===== src/rtl/control_unit_pkg.sv =====
// cu_pkg: definitions shared by the control unit and its register file.
// It holds the datapath width, the ALU operation encodings, the FSM state
// encoding and the bit positions of the 16-bit instruction fields.
package cu_pkg;

    localparam int DATA_W   = 8;
    localparam int NUM_REGS = 4;
    localparam int REG_AW   = 2;
    localparam int INSTR_W  = 16;

    // Instruction fields: [15:14] op, [13] imm_sel, [12:11] rd, [10:9] rs,
    // [8] reserved, [7:0] imm
    localparam int OP_MSB      = 15;
    localparam int OP_LSB      = 14;
    localparam int IMM_SEL_BIT = 13;
    localparam int RD_MSB      = 12;
    localparam int RD_LSB      = 11;
    localparam int RS_MSB      = 10;
    localparam int RS_LSB      = 9;
    localparam int RSVD_BIT    = 8;
    localparam int IMM_MSB     = 7;

    typedef enum logic [1:0] {
        ALU_ADD = 2'b00,
        ALU_SUB = 2'b01,
        ALU_AND = 2'b10,
        ALU_OR  = 2'b11
    } alu_op_t;

    typedef enum logic [1:0] {
        ST_IDLE      = 2'd0,
        ST_DECODE    = 2'd1,
        ST_EXECUTE   = 2'd2,
        ST_WRITEBACK = 2'd3
    } state_t;

endpackage


===== src/rtl/control_unit_reg_file.sv =====
// reg_file: small register file for the control unit.
// Two asynchronous read ports, one synchronous write port and an
// asynchronous active-low clear of every entry.
// Optional macro CU_DBG_PORT_EN adds a third asynchronous read port.
// Ports:
//   clk, rst_n              clock and async active-low clear
//   we, waddr, wdata        write port (rising edge)
//   raddr_a/rdata_a         read port A
//   raddr_b/rdata_b         read port B
//   dbg_addr/dbg_data       debug read port (CU_DBG_PORT_EN only)
module reg_file
    import cu_pkg::*;
#(
    parameter int DATA_W   = 8,
    parameter int NUM_REGS = 4,
    parameter int AW       = $clog2(NUM_REGS)
) (
    input  logic              clk,
    input  logic              rst_n,
    input  logic              we,
    input  logic [AW-1:0]     waddr,
    input  logic [DATA_W-1:0] wdata,
    input  logic [AW-1:0]     raddr_a,
    output logic [DATA_W-1:0] rdata_a,
    input  logic [AW-1:0]     raddr_b,
    output logic [DATA_W-1:0] rdata_b
`ifdef CU_DBG_PORT_EN
    ,
    input  logic [AW-1:0]     dbg_addr,
    output logic [DATA_W-1:0] dbg_data
`endif
);

    logic [DATA_W-1:0] mem [NUM_REGS];

    always_ff @(posedge clk or negedge rst_n) begin
        if (!rst_n) begin
            for (int i = 0; i < NUM_REGS; i++) begin
                mem[i] <= '0;
            end
        end else if (we) begin
            mem[waddr] <= wdata;
        end
    end

    assign rdata_a = mem[raddr_a];
    assign rdata_b = mem[raddr_b];

`ifdef CU_DBG_PORT_EN
    assign dbg_data = mem[dbg_addr];
`endif

endmodule


===== src/rtl/control_unit.sv =====
// control_unit: four-state sequencer (IDLE, DECODE, EXECUTE, WRITEBACK)
// that accepts one 16-bit instruction at a time, presents registered
// operands to an external combinational ALU, latches its response and
// writes the result back into a 4 x 8 register file.
// Optional macro CU_DBG_PORT_EN adds dbg_addr/dbg_data (dbg_data = R[dbg_addr]).
// Ports:
//   clk, rst_n                    clock, async active-low reset
//   instr, instr_valid/ready      instruction handshake (ready only in IDLE)
//   alu_a, alu_b, alu_op          registered ALU operands and operation
//   alu_result/zero/carry         ALU response, sampled in EXECUTE
//   done                          high during WRITEBACK only
//   flag_z, flag_c                ALU flags latched at writeback
module control_unit
    import cu_pkg::*;
#(
    parameter int DATA_W   = 8,
    parameter int NUM_REGS = 4
) (
    input  logic              clk,
    input  logic              rst_n,
    input  logic [15:0]       instr,
    input  logic              instr_valid,
    output logic              instr_ready,
    output logic [DATA_W-1:0] alu_a,
    output logic [DATA_W-1:0] alu_b,
    output logic [1:0]        alu_op,
    input  logic [DATA_W-1:0] alu_result,
    input  logic              alu_zero,
    input  logic              alu_carry,
    output logic              done,
    output logic              flag_z,
    output logic              flag_c
`ifdef CU_DBG_PORT_EN
    ,
    input  logic [1:0]        dbg_addr,
    output logic [DATA_W-1:0] dbg_data
`endif
);

    state_t state, next_state;

    logic              accept;
    logic [1:0]        ir_op;
    logic              ir_sel;
    logic [1:0]        ir_rd;
    logic [1:0]        ir_rs;
    logic [7:0]        ir_imm;
    logic [DATA_W-1:0] rd_val;
    logic [DATA_W-1:0] rs_val;
    logic [DATA_W-1:0] res_hold;
    logic              z_hold;
    logic              c_hold;
    logic              unused_rsvd;

    // Reserved instruction bit carries no meaning.
    assign unused_rsvd = instr[RSVD_BIT];

    assign accept = instr_valid && instr_ready;

    always_ff @(posedge clk or negedge rst_n) begin
        if (!rst_n) begin
            state <= ST_IDLE;
        end else begin
            state <= next_state;
        end
    end

    always_comb begin
        next_state  = state;
        instr_ready = 1'b0;
        done        = 1'b0;
        case (state)
            ST_IDLE: begin
                instr_ready = 1'b1;
                if (instr_valid) begin
                    next_state = ST_DECODE;
                end
            end
            ST_DECODE:    next_state = ST_EXECUTE;
            ST_EXECUTE:   next_state = ST_WRITEBACK;
            ST_WRITEBACK: begin
                done       = 1'b1;
                next_state = ST_IDLE;
            end
            default:      next_state = ST_IDLE;
        endcase
    end

    // Instruction register and ALU response holding registers are pure data:
    // every use is gated by the FSM, so they need no reset.
    always_ff @(posedge clk) begin
        if (accept) begin
            ir_op  <= instr[OP_MSB:OP_LSB];
            ir_sel <= instr[IMM_SEL_BIT];
            ir_rd  <= instr[RD_MSB:RD_LSB];
            ir_rs  <= instr[RS_MSB:RS_LSB];
            ir_imm <= instr[IMM_MSB:0];
        end
        if (state == ST_EXECUTE) begin
            res_hold <= alu_result;
            z_hold   <= alu_zero;
            c_hold   <= alu_carry;
        end
    end

    // Operands are captured at the end of DECODE and stay stable through
    // EXECUTE; the register file is read two cycles before any write, so
    // rd == rs naturally sees the old value.
    always_ff @(posedge clk or negedge rst_n) begin
        if (!rst_n) begin
            alu_a  <= '0;
            alu_b  <= '0;
            alu_op <= 2'b00;
        end else if (state == ST_DECODE) begin
            alu_a  <= rd_val;
            alu_b  <= ir_sel ? ir_imm : rs_val;
            alu_op <= ir_op;
        end
    end

    always_ff @(posedge clk or negedge rst_n) begin
        if (!rst_n) begin
            flag_z <= 1'b0;
            flag_c <= 1'b0;
        end else if (state == ST_WRITEBACK) begin
            flag_z <= z_hold;
            flag_c <= c_hold;
        end
    end

    reg_file #(
        .DATA_W   (DATA_W),
        .NUM_REGS (NUM_REGS),
        .AW       (REG_AW)
    ) u_reg_file (
        .clk      (clk),
        .rst_n    (rst_n),
        .we       (done),
        .waddr    (ir_rd),
        .wdata    (res_hold),
        .raddr_a  (ir_rd),
        .rdata_a  (rd_val),
        .raddr_b  (ir_rs),
        .rdata_b  (rs_val)
`ifdef CU_DBG_PORT_EN
        ,
        .dbg_addr (dbg_addr),
        .dbg_data (dbg_data)
`endif
    );

endmodule

===== config.mk =====
export PLATFORM = asap7
export DESIGN_NAME = control_unit
export DESIGN_NICKNAME = d
export VERILOG_FILES = /design/src/rtl/control_unit_pkg.sv /design/src/rtl/control_unit_reg_file.sv /design/src/rtl/control_unit.sv
export SDC_FILE = /design/constraint.sdc
export NUM_CORES = 1
export LEC_CHECK = 0
export BUFFER_PORTS_ARGS = -buffer_cell BUFx2_ASAP7_75t_R
export CORE_MARGIN = 2
export CORE_UTILIZATION = 63
export CORNER = WC
export DETAILED_ROUTE_END_ITERATION = 16
export MAX_ROUTING_LAYER = M5
export PLACE_DENSITY_LB_ADDON = 0.2
export SKIP_LAST_GASP = 1
export SLEW_MARGIN = 20
export SYNTH_ARGS = -nofsm -noshare
export SYNTH_HDL_FRONTEND = slang
export SYNTH_SLANG_ARGS = --single-unit

===== constraint.sdc =====
# times in ps, capacitances in fF
create_clock -name clk -period 720 [get_ports clk]
set_input_delay 36 -clock clk [delete_from_list [all_inputs] [get_ports clk]]
set_output_delay 36 -clock clk [all_outputs]
set_load 3 [all_outputs]

==> results.md, run 1 <==
| Parameter | Value | Unit |
|:---|:---|:---|
| Time the final worst path needs with I/O delays and setup | 466.9 | ps |
| Die Footprint | 182.4 | µm² |
| Final cell count without fillers | 612 | - |
| Antenna diode instance count | 0 | - |
| Setup-failing EPs final | 0 | - |
| Launch instance of the worst register-to-register path | state[1]$_DFFE_PN0P_ | - |
| Arrival @ worst endpoint | 546 | ps |
| Post-detailed-placement cell area | 61.59 | µm² |
| Placed cell count | 541 | - |
| Total GRT Usage | 0.09996 | - |
| M3 WL post-DR | 577 | µm |
| Number of global-route vias before repair | 3665 | - |
| Peak supply drop | 2.630 | mV |
| Area overhead of the layout relative to synthesis | 18.13 | % |
| Class of the tightest hold or removal check | input port to register | - |
| Post-synthesis register bit count | 79 | - |
| Number of DRC markers in iteration 0 | 97 | - |
| FILL cells | 413 | - |
| Io pins | 51 | - |
| Clock root cell | BUFx2_ASAP7_75t_R | - |
| Unrepaired setup endpoints after global routing | false | - |
| Number of cell rows | 34 | - |
| Commonest cells in the synthesized netlist | 54 x DFFASRHQNx1_ASAP7_75t_R, 49 x INVx1_ASAP7_75t_R, 39 x NAND2x1_ASAP7_75t_R | - |
| Wl on M2 | 383 | µm |
| Count of mapped cells out of synthesis | 399 | - |
| Half-perimeter wire length after detailed placement | 779.8 | µm |
| Share of synthesized area occupied by flip-flops and latches | 0.4875 | - |
| Ratio of routed vias to standard cells | 6.474 | - |
| Count of final max-slew check failures | 0 | - |
| Area used by multi-input combinational logic | 23.17 | µm² |
| Clock tree from TritonCTS | done | - |
| Total wire length | 1135 | µm |
| Synth Area per Inst | 0.1427 | µm² |
| First-pass GRT wire length | 1801 | µm |
| Clock H-tree levels | 3 | - |
| Area leader, netlist | DFFASRHQNx1_ASAP7_75t_R | - |
| Area of the placeable core | 86.75 | µm² |
| Crit Reg-Reg Endpoint | ir_imm[1]$_DFFE_PP_ | - |
| DRT antenna net count | 0 | - |
| Post-Route Setup TNS | 0 | ps |
| Outcome | finished clean | - |
| Dominant cell by count in the synthesized netlist | DFFASRHQNx1_ASAP7_75t_R | - |
| CTS Buf Count | 9 | - |
| Peak clock frequency supported by timing | 2142 | MHz |
| Post-layout net count | 568 | - |
| Count of unique library cells instantiated by Yosys | 24 | - |
| Leakage power total | 626.0 | nW |
| Slowest cell on the critical path | DFFASRHQNx1_ASAP7_75t_R | - |
| Crit path kind | register to register | - |
| Final Cycle Share | 0.6484 | - |
| Hold Crit Start | instr[13] | - |
| Share of Yosys cell area claimed by the top area cell type | 0.3594 | - |
| Chip Height | 13.51 | µm |
| Max-slew headroom at the worst pin | 0.2860 | - |
| Vias after detailed routing | 3962 | - |
| FF-to-FF setup slack | 253 | ps |
| Reg clk slew, reported paths | 70 | ps |
| Ys Warns | 1 | - |
| Number of buffers on the longest clock path | 2 | - |
| Max-cap violations | 0 | - |
| Share of synthesized registers carrying an async set or reset | 0.6835 | - |
| Endpoint type of the worst setup path | register | - |
| Worst path cell trace | AND3x1 > BUFx2 > AO21x1 | - |
| Startpoint Class | register | - |
| Summed area of non-filler cells in the final layout | 67.27 | µm² |
| Clock skew after layout | 12.53 | ps |
| Number of buffers inserted by port buffering | 49 | - |
| Largest net degree at the start of global routing | 34 | - |
| Latest clock arrival within the worst-skew pair | 102 | ps |
| Endpoint, Worst Hold | ir_sel$_DFFE_PP_ | - |
| Area used by sequential logic in the layout | 27.77 | µm² |
| Utilization of the core after routing | 0.7755 | - |
| Transition time of the tightest slew-check pin | 228.5 | ps |
| Data required time of the critical path | 799 | ps |
| P per Cell Area | 8555 | nW/µm² |
| Delay of the slowest cell on the worst path | 152 | ps |
| Clk sinks | 79 | - |
| Count of cells along the worst hold path | 4 | - |
| Final hold vios | 0 | - |
| GP Congestion | 0.6531 | - |
| Dominant register cell in the synthesized netlist | DFFASRHQNx1_ASAP7_75t_R | - |
| Netlist Area Pre-Place | 56.95 | µm² |
| Setup bufs post-CTS | 0 | - |
| Most area-consuming cells after synthesis | DFFASRHQNx1_ASAP7_75t_R 36%, DFFHQNx1_ASAP7_75t_R 13%, NAND2x1_ASAP7_75t_R 6.0% | - |
| DRC | 0 | - |
| Width of the chip | 13.51 | µm |
| Critical-path maximum fanout | 18 | - |
| M4 routed wirelength | 137 | µm |
| Grt ovf | 0 | - |
| Share of post-route cells with drive strength above 1 | 0.4044 | - |
| Worst R2R Path Depth | 3 | - |
| Starting Density | 0.6565 | - |
| Routed length per instance | 1.855 | µm |
| First-pass DRT Iterations | 4 | - |
==> cells by family (layout without fill, tap and decap cells) <==
| group | count (synthesis) | after routing | share of synthesized area |
|---|---|---|---|
| simple gates | 125 | 125 | 0.1956 |
| other cells | 1 | 54 | 0.0007680 |
| compound gates | 110 | 110 | 0.2112 |
| buf+inv | 84 | 176 | 0.1050 |
| flops | 79 | 79 | 0.4875 |
==> worst max-delay path, delay by kind of cell, from the launching register on <==
family,cells,cell delay [ps]
compound gates,1,49
buf+inv,1,109
flops,1,152
simple gates,1,131
==> per-layer routing <==
metal | global-route usage | vias up | part of all wire
M7 | - | - | 0
M6 | - | 0 | 0
M5 | 0.02125 | 0 | 0.033
M4 | 0.02250 | 44 | 0.12
M3 | 0.1604 | 250 | 0.51
M2 | 0.1684 | 2134 | 0.34
M1 | - | 1534 | -
==> metrics by stage <==
stage	total power [mW]	setup WS, ps	hold WS, ps
finish	0.5755	253.1	5.534
global placement	0.5021	276.5	74.22
CTS	0.5745	256.0	5.127
floorplan	0.4994	357.9	7.752
detailed placement	0.5100	262.5	74.56
global route	0.5962	238.4	0.03100
==> placed cells by master, fill, tap and decap left out <==
master	count
OR2x2_ASAP7_75t_R	2
TIEHIx1_ASAP7_75t_R	54
DFFHQNx1_ASAP7_75t_R	24
AO21x1_ASAP7_75t_R	32
OR4x1_ASAP7_75t_R	10
INVx2_ASAP7_75t_R	1
INVx3_ASAP7_75t_R	3
OR3x1_ASAP7_75t_R	10
DFFHQNx2_ASAP7_75t_R	1
AND3x1_ASAP7_75t_R	5
INVx1_ASAP7_75t_R	49
OA222x2_ASAP7_75t_R	8
NOR2x2_ASAP7_75t_R	1
BUFx2_ASAP7_75t_R	116
INVx5_ASAP7_75t_R	2
BUFx24_ASAP7_75t_R	1
OA21x2_ASAP7_75t_R	23
OA211x2_ASAP7_75t_R	24
NAND2x1_ASAP7_75t_R	39
DFFASRHQNx1_ASAP7_75t_R	54
AND2x2_ASAP7_75t_R	34
BUFx4f_ASAP7_75t_R	3
INVx6_ASAP7_75t_R	1
AOI21x1_ASAP7_75t_R	23
NOR2x1_ASAP7_75t_R	24
==> how the worst max path moves through the flow <==
stage | from | slack (ps) | cells past startpoint | to
6_report | state[1]$_DFFE_PN0P_ | 253 | 3 | ir_imm[1]$_DFFE_PP_
5_1_grt | state[0]$_DFFE_PN0P_ | 238 | 4 | ir_op[1]$_DFFE_PP_
4_1_cts | state[1]$_DFFE_PN0P_ | 256 | 4 | ir_imm[0]$_DFFE_PP_
3_5_place_dp | state[1]$_DFFE_PN0P_ | 263 | 4 | ir_imm[0]$_DFFE_PP_
3_3_place_gp | state[0]$_DFFE_PN0P_ | 276 | 4 | ir_imm[0]$_DFFE_PP_
2_1_floorplan | state[0]$_DFFE_PN0P_ | 358 | 7 | alu_b[3]$_DFFE_PN0P_
==> what timing repair did <==
action                                  in CTS  in global routing
endpoints found under the hold margin       58                  1
endpoints found under the setup margin       0                  0
gates resized for setup                      0                  0
hold buffers                                54                  1
==> registers in the layout, summed over array words and instances (netlist names) <==
register        cells
alu_a               8
alu_b               8
alu_op              2
c_hold              1
flag_c              1
flag_z              1
ir_imm              8
ir_op               2
ir_rd               2
ir_rs               2
ir_sel              1
res_hold            8
state               2
u_reg_file.mem     32
z_hold              1
==> final cells by class <==
class / count / share of cell area
sequential: 79 / 0.4129
multi-input combinational: 235 / 0.3444
timing repair buffer: 109 / 0.1194
tie: 54 / 0.03511
inverter: 51 / 0.03381
tap: 68 / 0.02948
clock buffer: 11 / 0.01799
clock inverter: 5 / 0.006935
==> power breakdown <==
part	switching (mW)	internal, mW	total (mW)
clock	0.0380	0.0262	0.0642
sequential	0.0565	0.192	0.248
combinational	0.124	0.139	0.263
total	0.218	0.357	0.576
Note: power is estimated with default switching activity, not from simulation.
==> run 2: changes to the inputs <==
--- a/config.mk
+++ b/config.mk
@@ -7,7 +7,7 @@
 export LEC_CHECK = 0
 export BUFFER_PORTS_ARGS = -buffer_cell BUFx2_ASAP7_75t_R
 export CORE_MARGIN = 2
-export CORE_UTILIZATION = 63
+export CORE_UTILIZATION = 53
 export CORNER = WC
 export DETAILED_ROUTE_END_ITERATION = 16
 export MAX_ROUTING_LAYER = M5
==> constraint.sdc (replaced) <==
# times in ps, capacitances in fF
create_clock -name clk -period 380 [get_ports clk]
set_input_delay 19 -clock clk [delete_from_list [all_inputs] [get_ports clk]]
set_output_delay 19 -clock clk [all_outputs]
set_load 3 [all_outputs]
==> run 2 against run 1 <==
Compared with the run above:
- clock power increased by 110%
- setup slack lost 240 ps
- total power rose by 100%
- critical endpoint is now alu_b[6]$_DFFE_PN0P_
==> results.md, run 2 (synthesis gave the netlist of run 1 again) <==
| Parameter | Value | Unit | Delta |
|:---|:---|:---|:---|
| Final cell count without fillers | 664 | - | +8.5% |
| Final Cycle Share | 0.9641 | - | +0.3157 |
| Worst setup timing slack at the placement stage | 15.59 | ps | -246.9 ps |
| Critical-path maximum fanout | 12 | - | -6 |
| Final hold vios | 0 | - | unchanged |
| Number of DRC markers in iteration 0 | 102 | - | +5.2% |
| Number of cell rows | 37 | - | +8.8% |
| Peak clock frequency supported by timing | 2729 | MHz | +27% |
| Routed length per instance | 1.812 | µm | -2.3% |
| Post-layout net count | 614 | - | +8.1% |
| Setup-failing EPs final | 0 | - | unchanged |
| Final Worst Setup Slack | 13.63 | ps | -239.5 ps |
| Reg with most FFs | u_reg_file.mem | - |  |
| Antenna diode instance count | 0 | - | unchanged |
| CTS Buf Count | 9 | - | unchanged |
| P per Cell Area | 16380 | nW/µm² | +91% |
| Data required time of the critical path | 475 | ps | -324 ps |
| Time the final worst path needs with I/O delays and setup | 366.4 | ps | -100.5 ps |
| Peak supply drop | 6.256 | mV | +140% |
| Count of final max-slew check failures | 0 | - | unchanged |
| Leakage power total | 692.0 | nW | +11% |
| Number of flip-flops under the largest register name | 32 | - | unchanged |
| Latest clock arrival within the worst-skew pair | 100 | ps | -2 ps |
| Number of global-route vias before repair | 4056 | - | +11% |
| Delay of the slowest cell on the worst path | 112 | ps | -39 ps |
| Post-detailed-placement cell area | 63.16 | µm² | +2.6% |
| Number of buffers inserted by port buffering | 49 | - | unchanged |
| Class of the tightest hold or removal check | input port to register | - |  |
| Worst path cell trace | BUFx3 > INVx3 > NAND2x1 > BUFx2 > OR4x1 > OA211x2 | - |  |
| Most common library cell in the layout ignoring fill and taps | BUFx2_ASAP7_75t_R | - |  |
| Area of the placeable core | 102.5 | µm² | +18% |
| Grt ovf | 0 | - | unchanged |
| Total wire length | 1203 | µm | +6.0% |
| First-pass GRT wire length | 1930 | µm | +7.2% |
| Number of buffers on the longest clock path | 2 | - | unchanged |
| Largest net degree at the start of global routing | 32 | - | -5.9% |
| Gate family responsible for the most delay along the worst path | flip-flops | - |  |
| Total GRT Usage | 0.09316 | - | -0.006798 |
| Unrepaired setup endpoints after global routing | false | - |  |
| Reg clk slew, reported paths | 60 | ps | -10 ps |
| FF-to-FF setup slack | 14 | ps | -240 ps |
| FILL cells | 536 | - | +30% |
| GP Congestion | 0.6311 | - | -3.4% |
| Share of post-route cells with drive strength above 1 | 0.4508 | - | +0.04644 |
| Starting Density | 0.5556 | - | -0.1008 |
| Startpoint Class | register | - |  |
| Half-perimeter wire length after detailed placement | 804.6 | µm | +3.2% |
| Max-cap violations | 0 | - | unchanged |
| Clock H-tree levels | 3 | - | unchanged |
| Summed area of non-filler cells in the final layout | 71.24 | µm² | +5.9% |
| Endpoint type of the worst setup path | register | - |  |
| First-pass DRT Iterations | 4 | - | unchanged |
| Die Footprint | 206.4 | µm² | +13% |
| DRC | 0 | - | unchanged |
| Vias after detailed routing | 4226 | - | +6.7% |
| Area overhead of the layout relative to synthesis | 25.09 | % |  |
| Max-slew headroom at the worst pin | 0.4827 | - | +0.1967 |
| Clock root cell | BUFx2_ASAP7_75t_R | - |  |
| Ratio of routed vias to standard cells | 6.364 | - | -1.7% |
| Worst Path Buf+Inv | 3 | - | +2 |
| Chip Height | 14.37 | µm | +6.4% |
| Clock tree from TritonCTS | done | - |  |
| Crit path kind | register to register | - |  |
| Clock skew after layout | 10.80 | ps | -1.733 ps |
| Clk sinks | 79 | - | unchanged |
| DRT antenna net count | 0 | - | unchanged |
| Outcome | finished clean | - |  |
| Leading cell types in the layout, fill and taps excluded | 159 x BUFx2_ASAP7_75t_R, 54 x DFFASRHQNx1_ASAP7_75t_R, 54 x TIEHIx1_ASAP7_75t_R | - |  |
| Width of the chip | 14.37 | µm | +6.4% |
| Arrival @ worst endpoint | 461 | ps | -84 ps |
| Transition time of the tightest slew-check pin | 165.5 | ps | -62.94 ps |
| Post-Route Setup TNS | 0 | ps | unchanged |
| Io pins | 51 | - | unchanged |
| Placed cell count | 565 | - | +4.4% |
| Slowest cell on the critical path | DFFASRHQNx1_ASAP7_75t_R | - |  |
run 2: report_power, final:
group	leakage, nW	internal (mW)	switching (mW)
clock	34.3	0.0684	0.0672
sequential	214	0.363	0.0793
combinational	443	0.308	0.280
run 2: path summary, 6_finish.rpt:
check | start | to | cells past startpoint
worst max-delay path | state[0]$_DFFE_PN0P_ | alu_b[6]$_DFFE_PN0P_ | 6
worst min-delay path | alu_result[5] | res_hold[5]$_DFFE_PP_ | 4
worst max register to register | state[0]$_DFFE_PN0P_ | alu_b[6]$_DFFE_PN0P_ | 6
worst min register to register | u_reg_file.mem[19]$_DFFE_PN0P_ | u_reg_file.mem[19]$_DFFE_PN0P_ | 1
max in group asynchronous | rst_n | u_reg_file.mem[24]$_DFFE_PN0P_ | 5
min in group asynchronous | rst_n | alu_b[4]$_DFFE_PN0P_ | 5
run 2: through the flow:
step                      utilization  total power, mW  hold WS [ps]
final                          0.6950            1.167         7.721
after CTS                      0.6937            1.162         6.214
after global placement         0.6162           0.9744         55.51
after detailed placement       0.6162           0.9831         56.49
after global routing           0.6950            1.211        0.9858
after floorplan                     -           0.9456        -9.248
run 2: final cells by class:
| type | count | area [µm²] | area share |
|---|---|---|---|
| Tap cell | 74 | 2.158 | 0.03029 |
| Clock buffer | 13 | 1.720 | 0.02415 |
| Multi-Input combinational cell | 235 | 23.23 | 0.3260 |
| Clock inverter | 3 | 0.2187 | 0.003070 |
| Timing Repair Buffer | 155 | 11.50 | 0.1615 |
| Sequential cell | 79 | 27.77 | 0.3899 |
| Inverter | 51 | 2.274 | 0.03193 |
| Tie cell | 54 | 2.362 | 0.03316 |
run 2: layer usage:
layer | global-route usage | vias to the layer above | wire length, µm | part of all wire
M1 | - | 1626 | - | -
M6 | - | 0 | 0 | 0
M5 | 0.02332 | 0 | 41 | 0.034
M7 | - | - | 0 | 0
M3 | 0.1480 | 249 | 595 | 0.49
M4 | 0.01922 | 35 | 113 | 0.094
M2 | 0.1568 | 2316 | 453 | 0.38
run 2: timing repair:
action                                  CTS  global route
resized for setup                         0             1
hold buffers                             80             0
endpoints found under the setup margin    1             6
endpoints found under the hold margin    49             0
setup buffers                             2             1
pin swaps                                 0             1
run 2: worst register-to-register path, stage by stage, from the launching register on:
cell and delay, ps:
DFFASRHQNx1_ASAP7_75t_R 112, BUFx3_ASAP7_75t_R 45, INVx3_ASAP7_75t_R 15, NAND2x1_ASAP7_75t_R 16, BUFx2_ASAP7_75t_R 52, OR4x1_ASAP7_75t_R 68
OA211x2_ASAP7_75t_R 56
